File: src/rtl/trndom_req_ctrl.sv
// Transmit-domain request controller: a small FIFO feeding a four-phase req/ack handshake.
// rack_trndom is the only asynchronous input and reaches the FSM through a flop chain.
module trndom_req_ctrl #(
  parameter int unsigned DATA_W      = 32,
  parameter int unsigned FIFO_DEPTH  = 4,
  parameter int unsigned SYNC_STAGES = 2
) (
  input  logic                          clk_trasnmit,
  input  logic                          rst_transmit,
  input  logic                          s_valid,
  output logic                          s_ready,
  input  logic [DATA_W-1:0]             s_data,
  output logic [DATA_W-1:0]             data_trndom,
  output logic                          tready,
  input  logic                          rack_trndom,
  output logic                          busy,
  output logic                          xfer_done,
  output logic [$clog2(FIFO_DEPTH):0]   fifo_level
);

  localparam int unsigned PtrW = $clog2(FIFO_DEPTH);
  localparam logic [PtrW:0] LevelFull = (PtrW + 1)'(FIFO_DEPTH);

  typedef enum logic [1:0] {StIdle, StReq, StAckLow} state_e;

  logic [DATA_W-1:0]      mem_q [FIFO_DEPTH];
  logic [PtrW-1:0]        wr_ptr_q, rd_ptr_q;
  logic [PtrW:0]          level_q, level_d;
  logic [SYNC_STAGES-1:0] sync_q;
  logic                   rack_s, push, pop, fifo_empty;

  state_e                 state_q;
  logic                   tready_q, xfer_done_q, busy_q;
  logic [DATA_W-1:0]      data_q;

  assign rack_s      = sync_q[SYNC_STAGES-1];
  assign fifo_empty  = (level_q == '0);
  // Depends only on the registered level, so a pop never reaches s_ready combinationally.
  assign s_ready     = (level_q != LevelFull);
  assign push        = s_valid && s_ready;

  assign data_trndom = data_q;
  assign tready      = tready_q;
  assign xfer_done   = xfer_done_q;
  assign busy        = busy_q;
  assign fifo_level  = level_q;

  always_comb begin
    pop = 1'b0;
    if (!fifo_empty && !rack_s && (state_q == StIdle || state_q == StAckLow)) begin
      pop = 1'b1;
    end
  end

  always_comb begin
    level_d = level_q;
    unique case ({push, pop})
      2'b10:   level_d = level_q + 1'b1;
      2'b01:   level_d = level_q - 1'b1;
      default: level_d = level_q;
    endcase
  end

  // Storage carries no reset; entries are only read after being written.
  always_ff @(posedge clk_trasnmit) begin
    if (push) begin
      mem_q[wr_ptr_q] <= s_data;
    end
  end

  always_ff @(posedge clk_trasnmit or negedge rst_transmit) begin
    if (!rst_transmit) begin
      wr_ptr_q <= '0;
      rd_ptr_q <= '0;
      level_q  <= '0;
      sync_q   <= '0;
    end else begin
      sync_q  <= {sync_q[SYNC_STAGES-2:0], rack_trndom};
      level_q <= level_d;
      if (push) wr_ptr_q <= wr_ptr_q + 1'b1;
      if (pop)  rd_ptr_q <= rd_ptr_q + 1'b1;
    end
  end

  always_ff @(posedge clk_trasnmit or negedge rst_transmit) begin
    if (!rst_transmit) begin
      state_q     <= StIdle;
      tready_q    <= 1'b0;
      xfer_done_q <= 1'b0;
      busy_q      <= 1'b0;
      data_q      <= '0;
    end else begin
      xfer_done_q <= 1'b0;
      unique case (state_q)
        StIdle, StAckLow: begin
          if (pop) begin
            data_q   <= mem_q[rd_ptr_q];
            tready_q <= 1'b1;
            busy_q   <= 1'b1;
            state_q  <= StReq;
          end else if (state_q == StAckLow && !rack_s) begin
            busy_q  <= 1'b0;
            state_q <= StIdle;
          end
        end
        StReq: begin
          if (rack_s) begin
            tready_q    <= 1'b0;
            xfer_done_q <= 1'b1;
            state_q     <= StAckLow;
          end
        end
        default: state_q <= StIdle;
      endcase
    end
  end

endmodule

File: config.mk
export PLATFORM = asap7
export DESIGN_NAME = trndom_req_ctrl
export DESIGN_NICKNAME = d
export VERILOG_FILES = /design/src/rtl/trndom_req_ctrl.sv
export SDC_FILE = /design/constraint.sdc
export NUM_CORES = 1
export LEC_CHECK = 0
export CORE_UTILIZATION = 65
export CORNER = TC
export CTS_BUF_LIST = BUFx4_ASAP7_75t_R BUFx8_ASAP7_75t_R BUFx16f_ASAP7_75t_R
export DETAILED_ROUTE_END_ITERATION = 10
export DONT_BUFFER_PORTS = 1
export PLACE_DENSITY_LB_ADDON = 0.15
export SLEW_MARGIN = 30
export SYNTH_ARGS = -nofsm -noshare
export SYNTH_HDL_FRONTEND = slang
export SYNTH_SLANG_ARGS = --single-unit
File: constraint.sdc
# times in ps, capacitances in fF
create_clock -name clk_trasnmit -period 410 [get_ports clk_trasnmit]
set_clock_uncertainty 5 [all_clocks]
set_input_delay 20.5 -clock clk_trasnmit [delete_from_list [all_inputs] [get_ports clk_trasnmit]]
set_output_delay 20.5 -clock clk_trasnmit [all_outputs]
set_load 1 [all_outputs]
# Word-level counts from Yosys, hierarchy flattened
# Memories as Yosys holds them, arrays and structs flattened. A register that Yosys moved wholly into a read port is not among the register bits.
# Index checks and enable logic that the tools add are counted.
[classes]
add_sub_neg = 4
eq_ne = 8
n_mux = 15
reduce_logical = 18
[op_table]
columns = ["op", "count"]
rows = [
  ["$mux W1", 9],
  ["$mux W2", 3],
  ["$ne A3 B3 Y1 const B", 2],
  ["$pmux W3 S2", 1],
  ["$reduce_and A2 Y1", 3],
  ["$reduce_bool A2 Y1", 3],
  ["$add A2 B1 Y2 const B", 2],
  ["$eq A2 B1 Y1 const B", 2],
  ["$eq A2 B2 Y1 const B", 2],
  ["$logic_and A1 B1 Y1", 4],
  ["$ne A2 B2 Y1 const B", 2],
  ["$pmux W2 S2", 1],
  ["$add A3 B1 Y3 const B", 1],
  ["$logic_not A1 Y1", 3],
  ["$logic_not A3 Y1", 1],
  ["$reduce_and A3 Y1", 1],
  ["$sub A3 B1 Y3 const B", 1],
  ["$logic_not A2 Y1", 1],
  ["$pmux W1 S2", 1],
  ["$reduce_or A2 Y1", 1],
  ["$logic_or A1 B1 Y1", 1],
]
[totals]
regBits = 14
ramBits = 128
input_bits = 36
out_inout_bits = 39
wordCells = 54
n_memories = 1
[memory_table]
columns = ["name", "words", "width", "read_ports", "rd_clocked_by_memory_dff", "write_ports", "line", "rtl"]
rows = [
  ["mem_q", 4, 32, 1, 1, 1, "26", "logic [DATA_W-1:0] mem_q [FIFO_DEPTH];"],
]

# Logic depth before layout (Yosys ltp)
# Gate-level depths: netlist (run 1).
[logic_depth]
ltp_word = 7
ltp_mapped = 7
depth_no_buf = 4

# Least setup slack after synthesis (run 1)
# OpenSTA, ideal clock, no wires.
[synth_timing]
kind = "register to register"
start = "register level_q[1], in the netlist fifo_level[1]"
end = "register data_q[0], in the netlist data_trndom[0] (read register of mem_q)"
setup_ps = 18.8
arrival_time_ps = 223.5
required_ps = 386.2
setup_slack_ps = 162.7
stages_incl_launch_ff = 6
n_path_buf = 2
synth_period_minus_slack_ps = 247.3
cell_sequence = "DFFASRHQNx1 -> AND2x2 -> AOI21x1 -> BUFx2 -> BUFx2 -> OA21x2"
[synth_between]
elab_chain_cells = 6
[synth_rtl]
columns = ["item", "line", "rtl"]
rows = [
  ["start, declared", "28", "logic [PtrW:0] level_q, level_d;"],
  ["start signal, assigned", "79", "level_q <= level_d;"],
  ["$logic_not A3 Y1", "37", "assign fifo_empty = (level_q == '0);"],
  ["$logic_not A1 Y1", "50", "if (!fifo_empty && !rack_s && (state_q == StIdle || state_q == StAckLow)) begin"],
  ["$logic_and A1 B1 Y1 (2 in a row)", "50", ""],
  ["$mux W1", "50", ""],
  ["$reduce_and A2 Y1 (no source line)", "--", ""],
  ["end, declared", "34", "logic [DATA_W-1:0] data_q;"],
]
# No other way between the ends.
# A chain may end at the register's enable or synchronous reset.

# Worst setup path in the final report (run 1)
[layout_timing]
start = "register wr_ptr_q[0]"
end = "memory mem_q[1][10]"
[layout_rtl]
columns = ["item", "line", "rtl"]
rows = [
  ["start, declared", "27", "logic [PtrW-1:0] wr_ptr_q, rd_ptr_q;"],
  ["start signal, assigned", "80", "if (push) wr_ptr_q <= wr_ptr_q + 1'b1;"],
  ["end, declared", "26", ""],
]
# No word-level cell before the write port.

==> reports/summary.txt, run 1 <==
status = finished clean
drt wl/cell = 1.918 um
PortBufs = 0
final instance area = 140.9 um2
total gr overflow = 0
Final min period = 342.1 ps
vias in the first global route = 7948
CTS Buf Count = 17
ys async rst share = 26.44%
Syn. warnings = 1
antenna violation net count after detailed routing = 0
DIE WIDTH = 15.26 um
crit-path leading delay family = buffers and inverters
row count = 48
RSZ-0062 raised after global routing = no
Design Power = 2982 uW
worst-case clock buffer depth = 2
area occupied by multi-input gates = 47.41 um2
worst slew pin tran = 188.4 ps
area leader, netlist = DFFHQNx1
TNS Setup = 0 ps
Iter 0 DRT Violations = 240
cell-internal power = 1983 uW
first drt pass iteration count = 4
Synth top area share = 32.67%
Fillers = 691
Final Slew Violations = 0
CTS clock-pin slew for the worst setup and hold paths = 15 ps
die area = 232.8 um2
crit-path max FO = 34
Post-route DRC = 0
Detailed Place HPWL = 1307 um
share of post-route cells with drive strength above 1 = 38.73%
ant diodes = 0
Die H = 15.26 um
Area Growth Syn to Fin = 23.33%
Crit Path Class = flip-flop to flip-flop
post-synthesis cell count = 871
Final #Nets = 1177
most frequent cell after synthesis = INVx1
Place WS = 75.58 ps
Net Switching = 999.8 uW
Hold Worst Slack = 3.478 ps
fmax = 2923 MHz
HP Class = primary input to flip-flop
largest cells by area after synthesis = DFFHQNx1, DFFASRHQNx1, AO21x1
All-Layer GR Usage = 12.34%
Worst setup SP type = flip-flop
via density per instance = 6.901
crit-path cells = BUFx3 -> INVx1 -> BUFx3 -> NAND2x1 -> BUFx3 -> AO21x1
FF/Latch Area = 54.76 um2
TritonCTS Sinks = 174
CTS tree = done
initial core utilization = 66.64%
power share of the clock group = 18.3%
Switching Fraction = 33.52%
Max VDD drop = 0.006709 V
Core Region = 171.5 um2
Post-synth top cells = INVx1, DFFHQNx1, AO21x1, OA211x2, NAND2x1
final wirelength = 2398 um
Gate power share = 43.9%
CP bufs+invs = 4
pin count of the biggest net entering global routing = 94
Yosys cell types = 28
Vias = 8626
worst rel slew slack = 41.11%
P_leak = 0.1107 uW
maxcap violations = 0
Req. time, crit path = 494 ps
Final Hold Viols = 0
placer's final routability congestion estimate = 0.5386
Skew-Pair Late Insertion Delay = 107 ps
mapped cell area = 114.3 um2
count of final setup violators = 0
register share of total power = 37.9%
IO Count = 75
Cell Area, Placed = 114.9 um2
Worst Path Arrival = 426 ps
CTS H-tree lvls = 4
register bit total from synthesis = 174
R2R Setup Slk = 68 ps
period utilization = 83.44%
sequential fraction of the synthesis area = 47.93%
crit-path max cell delay = 78 ps
Top cell by count, worst path = BUFx3
slowest CP cell = BUFx3
first-pass GRT wire length = 3713 um
Clock Tree Root = BUFx4
pwr dens = 21160 nW/um2
syn_area_per_cell = 0.1312 um2
Crit. End Element = flip-flop
Setup WS post-layout = 67.88 ps
prevailing post-synth register cell = DFFHQNx1
per-layer routing:
| layer | vias up | GRT usage (%) | routed length, um |
|---|---|---|---|
| M5 | 2 | 3.146 | 64 |
| M3 | 604 | 26.74 | 1256 |
| M1 | 3325 | - | - |
| M7 | - | 0 | 1 |
| M2 | 4622 | 26.42 | 795 |
| M6 | 2 | 0 | 0 |
| M4 | 71 | 3.555 | 281 |
metrics by stage:
step	cells	utilization, %
final	1250	82.19
after global routing	1250	82.19
after CTS	1196	79.58
after detailed placement	964	66.99
after global placement	964	66.99
after floorplan	916	-
layout make-up:
class                           instances  area share (%)
Tie cell                               46           1.428
Multi-Input combinational cell        490           33.65
Inverter                              143           4.449
Clock inverter                          9          0.4656
Sequential cell                       174           38.86
Tap cell                               96           1.987
Clock buffer                           23           4.511
Timing Repair Buffer                  269           14.65
cell usage in the layout (no fill, tap or decap):
master / Yosys / routed
AND2x2: 5 / 5
AND2x4: 1 / 1
AND3x1: 33 / 33
AND4x1: 1 / 1
AO21x1: 104 / 104
AO21x2: 27 / 27
AOI211x1: 1 / 1
AOI21x1: 34 / 34
BUFx10: 0 / 1
BUFx12f: 1 / 2
BUFx16f: 0 / 17
BUFx2: 30 / 250
BUFx3: 21 / 11
BUFx4: 0 / 2
BUFx6f: 7 / 5
BUFx8: 0 / 4
DFFASRHQNx1: 46 / 46
DFFHQNx1: 128 / 128
INVx1: 142 / 142
INVx2: 1 / 6
INVx3: 0 / 1
INVx4: 0 / 1
INVx5: 0 / 2
NAND2x1: 69 / 69
NAND2x2: 1 / 1
NOR2x1: 66 / 66
OA211x2: 70 / 70
OA21x2: 35 / 35
OAI21x1: 1 / 1
OR2x2: 1 / 1
OR3x1: 36 / 36
TIEHIx1: 1 / 46
XNOR2x2: 4 / 4
XOR2x2: 1 / 1
power groups by stage:
| stage | logic [uW] | registers [uW] | clock network [uW] |
|---|---|---|---|
| floorplan | 1060 | 1120 | 0 |
| global placement | 1080 | 1140 | 0 |
| detailed placement | 1100 | 1140 | 0 |
| CTS | 1270 | 1130 | 545 |
| global route | 1370 | 1140 | 562 |
| finish | 1310 | 1130 | 545 |
tightest hold or removal path: cells and delay by family:
family                    cells  cell delay [ps]
buffers and inverters         3               62
xor gates and xnor gates      1               26
AOI/OAI and AO/OA             1               20
worst paths after layout:
check,cells past startpoint,from,end
max,6,wr_ptr_q[0],mem_q[1][10]
min,5,s_valid,fifo_level[0]
max reg2reg,6,wr_ptr_q[0],mem_q[1][10]
min reg2reg,1,sync_q[0],sync_q[1]
max in group asynchronous,8,rst_transmit,data_trndom[28]
min in group asynchronous,7,rst_transmit,xfer_done
sequential cells by signal, summed over array words and instances (netlist names):
register / count
busy: 1
data_trndom: 32
fifo_level: 3
mem_q: 128
rd_ptr_q: 2
state_q: 2
sync_q: 2
tready: 1
wr_ptr_q: 2
xfer_done: 1
logic make-up (layout without fill, tap and decap cells):
logic type             count (synthesis)  in the layout  synth area share (%)
AND/OR/NAND/NOR                      213            213                 16.42
flip-flops                           174            174                 47.93
AO/OA/AOI/OAI                        272            272                 24.37
XOR/XNOR                               5              5                0.7018
other                                  1             46               0.03828
buffers and inverters                206            444                 10.54
repair_timing:
| action | 4_1_cts | 5_1_grt |
|---|---|---|
| resized for setup | 0 | 0 |
| setup buffers | 0 | 0 |
| hold buffers | 200 | 50 |
| hold endpoints to repair | 180 | 143 |
No activity file was read; power rests on OpenSTA's default activity.
==> run 2: changes to the inputs <==
--- a/config.mk
+++ b/config.mk
@@ -5,7 +5,8 @@
 export SDC_FILE = /design/constraint.sdc
 export NUM_CORES = 1
 export LEC_CHECK = 0
-export CORE_UTILIZATION = 65
+export ABC_AREA = 1
+export CORE_UTILIZATION = 63
 export CORNER = TC
 export CTS_BUF_LIST = BUFx4_ASAP7_75t_R BUFx8_ASAP7_75t_R BUFx16f_ASAP7_75t_R
 export DETAILED_ROUTE_END_ITERATION = 10
==> constraint.sdc (replaced) <==
# times in ps, capacitances in fF
create_clock -name clk_trasnmit -period 336 [get_ports clk_trasnmit]
set_clock_uncertainty 5 [all_clocks]
set_input_delay 16.8 -clock clk_trasnmit [delete_from_list [all_inputs] [get_ports clk_trasnmit]]
set_output_delay 16.8 -clock clk_trasnmit [all_outputs]
set_load 1 [all_outputs]
==> reports/summary.txt, run 2 <==
PortBufs = 0
largest family of logic cells by synthesized area = compound AO/OA/AOI/OAI gates
ant diodes = 0
ys async rst share = 26.44%
Vias = 8545
commonest non-fill, non-tap cells in the layout = BUFx2, NAND2x1, OAI21x1, INVx1, DFFHQNx1
antenna violation net count after detailed routing = 0
Net Switching = 1276 uW
Core Region = 184.4 um2
post-synthesis cell count = 892
row count = 50
power share of the clock group = 18.7%
Iter 0 DRT Violations = 170
RSZ-0062 raised after global routing = no
Worst setup SP type = flip-flop
R2R Setup Slk = 7 ps
Crit. End Element = flip-flop
M3 WL = 1253 um
DIE WIDTH = 15.69 um
pwr dens = 23180 nW/um2
Final Hold Viols = 0
HP Class = primary input to flip-flop
adder-cell share of the synthesized area = 0%
Final Slew Violations = 0
drt wl/cell = 1.767 um
Area Growth Syn to Fin = 26.33%
final wirelength = 2341 um
CTS Buf Count = 17
Final min period = 328.9 ps
Cell Area, Placed = 121.3 um2
area leader, netlist = DFFHQNx1
DR WL M4 = 228 um
crit-path max FO = 20
Post-synth top cells = NAND2x1, OAI21x1, INVx1, DFFHQNx1, OA21x2
share of post-route cells with drive strength above 1 = 33.55%
Post-route DRC = 0
M2 WL = 800 um
Worst Setup EP = mem_q[1][5]
fmax = 3041 MHz
Synth top area share = 31.59%
largest cells by area after synthesis = DFFHQNx1, OAI21x1, DFFASRHQNx1
Worst Path Arrival = 416 ps
Detailed Place HPWL = 1393 um
TNS Setup = 0 ps
status = finished clean
Max VDD drop = 0.007784 V
worst slew pin tran = 135.6 ps
count of final setup violators = 0
sequential fraction of the synthesis area = 46.35%
IO Count = 75
first-pass GRT wire length = 3689 um
final instance area = 149.3 um2
register share of total power = 38.1%
Crit Path Class = flip-flop to flip-flop
maxcap violations = 0
number of flip-flops in the largest register = 128
die area = 246.3 um2
DP Cell Count = 1008
CTS clock-pin slew for the worst setup and hold paths = 14 ps
Req. time, crit path = 423 ps
slowest CP cell = DFFASRHQNx1
CTS tree = done
CTS H-tree lvls = 4
crit-path cells = AND2x4 -> AOI21x1 -> AND3x1 -> BUFx3 -> NAND2x1 -> BUFx2 -> OAI21x1 -> BUFx2
Biggest register = mem_q
R2R depth = 8
worst-case clock buffer depth = 2
total gr overflow = 0
Final Util = 80.93%
placer's final routability congestion estimate = 0.5703
worst rel slew slack = 57.64%
post-synthesis xor/xnor area fraction = 0.8144%
via density per instance = 6.449
Die H = 15.69 um
All-Layer GR Usage = 11.48%
syn_area_per_cell = 0.1325 um2
r2r endpoint = mem_q[1][5]
prevailing post-synth register cell = DFFHQNx1
post-synthesis compound-gate area fraction = 24.36%
Worst R2R Start = fifo_level[0]
Worst Setup SP = fifo_level[0]
Yosys cell types = 24
Top cell by count, worst path = BUFx2
Switching Fraction = 36.86%
commonest non-fill, non-tap cell in the layout = BUFx2
pin count of the biggest net entering global routing = 57
mapped cell area = 118.2 um2
most frequent cell after synthesis = NAND2x1
Final #Nets = 1248
Skew-Pair Late Insertion Delay = 107 ps
TritonCTS Sinks = 174
first drt pass iteration count = 4
initial core utilization = 64.06%
register bit total from synthesis = 174
P_leak = 0.1208 uW
Gate power share = 43.2%
non-filler cells, final = 1325
Syn. warnings = 1
cell-internal power = 2185 uW
crit-path max cell delay = 80 ps
simple-gate share of the synthesized area = 19.46%
vias in the first global route = 8081
period utilization = 97.88%
Clock Tree Root = BUFx4
run 2: critical path, delay by kind of cell, from the launching register on:
family,cells,cell delay (ps)
buffers and inverters,3,96
AO/OA/AOI/OAI,2,26
flip-flops,1,80
AND/OR/NAND/NOR,3,96
run 2: final cells by class:
type                            count  area, um2
Sequential cell                   174      54.76
Fill cell                         802      35.17
Clock buffer                       22      6.036
Tie cell                           46      2.012
Clock inverter                     10     0.7436
Inverter                          143      6.299
Multi-Input combinational cell    523      52.75
Timing Repair Buffer              307      23.75
Tap cell                          100      2.916
run 2: power by group through the flow:
stage / Sequential, uW / Combinational (uW) / Clock (uW)
6_report: 1320 / 1500 / 647
5_1_grt: 1330 / 1570 / 667
4_1_cts: 1310 / 1460 / 650
3_5_place_dp: 1330 / 1300 / 0
3_3_place_gp: 1330 / 1280 / 0
2_1_floorplan: 1300 / 1210 / 0
run 2: layer usage:
layer / vias up / part of all wire [%] / GRT usage (%)
M7: - / 0 / 0
M6: 0 / 0 / 0
M5: 0 / 2.5 / 2.617
M4: 64 / 9.7 / 2.886
M3: 470 / 54 / 25.16
M2: 4642 / 34 / 24.84
M1: 3369 / - / -
run 2: worst min path at each step:
stage,from,to,slack (ps),depth (start not counted)
after floorplan,rst_transmit,busy,-9,0
after global placement,rst_transmit,data_trndom[26],-9,0
after detailed placement,rst_transmit,data_trndom[25],-8,0
after CTS,rack_trndom,sync_q[0],-96,1
after global routing,s_data[21],mem_q[1][21],1,7
final,s_data[22],mem_q[1][22],2,7
run 2: metrics by stage:
step	power, uW	setup slack, ps	hold slack (ps)
after floorplan	2515	56.49	-9.363
after global placement	2602	50.21	-8.537
after detailed placement	2638	43.01	-8.476
after CTS	3420	9.818	-96.34
after global routing	3571	4.088	0.9610
final	3461	7.135	1.597
run 2: cells by family after synthesis:
| family | Yosys count |
|---|---|
| other | 1 |
| AOI/OAI and AO/OA | 259 |
| xor gates and xnor gates | 6 |
| and+or+nand+nor | 258 |
| buffers and inverters | 194 |
| DFF | 174 |
run 2: repair_timing:
item	4_1_cts	5_1_grt
setup buffers	0	2
gates resized for setup	0	3
hold buffers	212	69
setup endpoints to repair	0	4
hold endpoints to repair	180	93
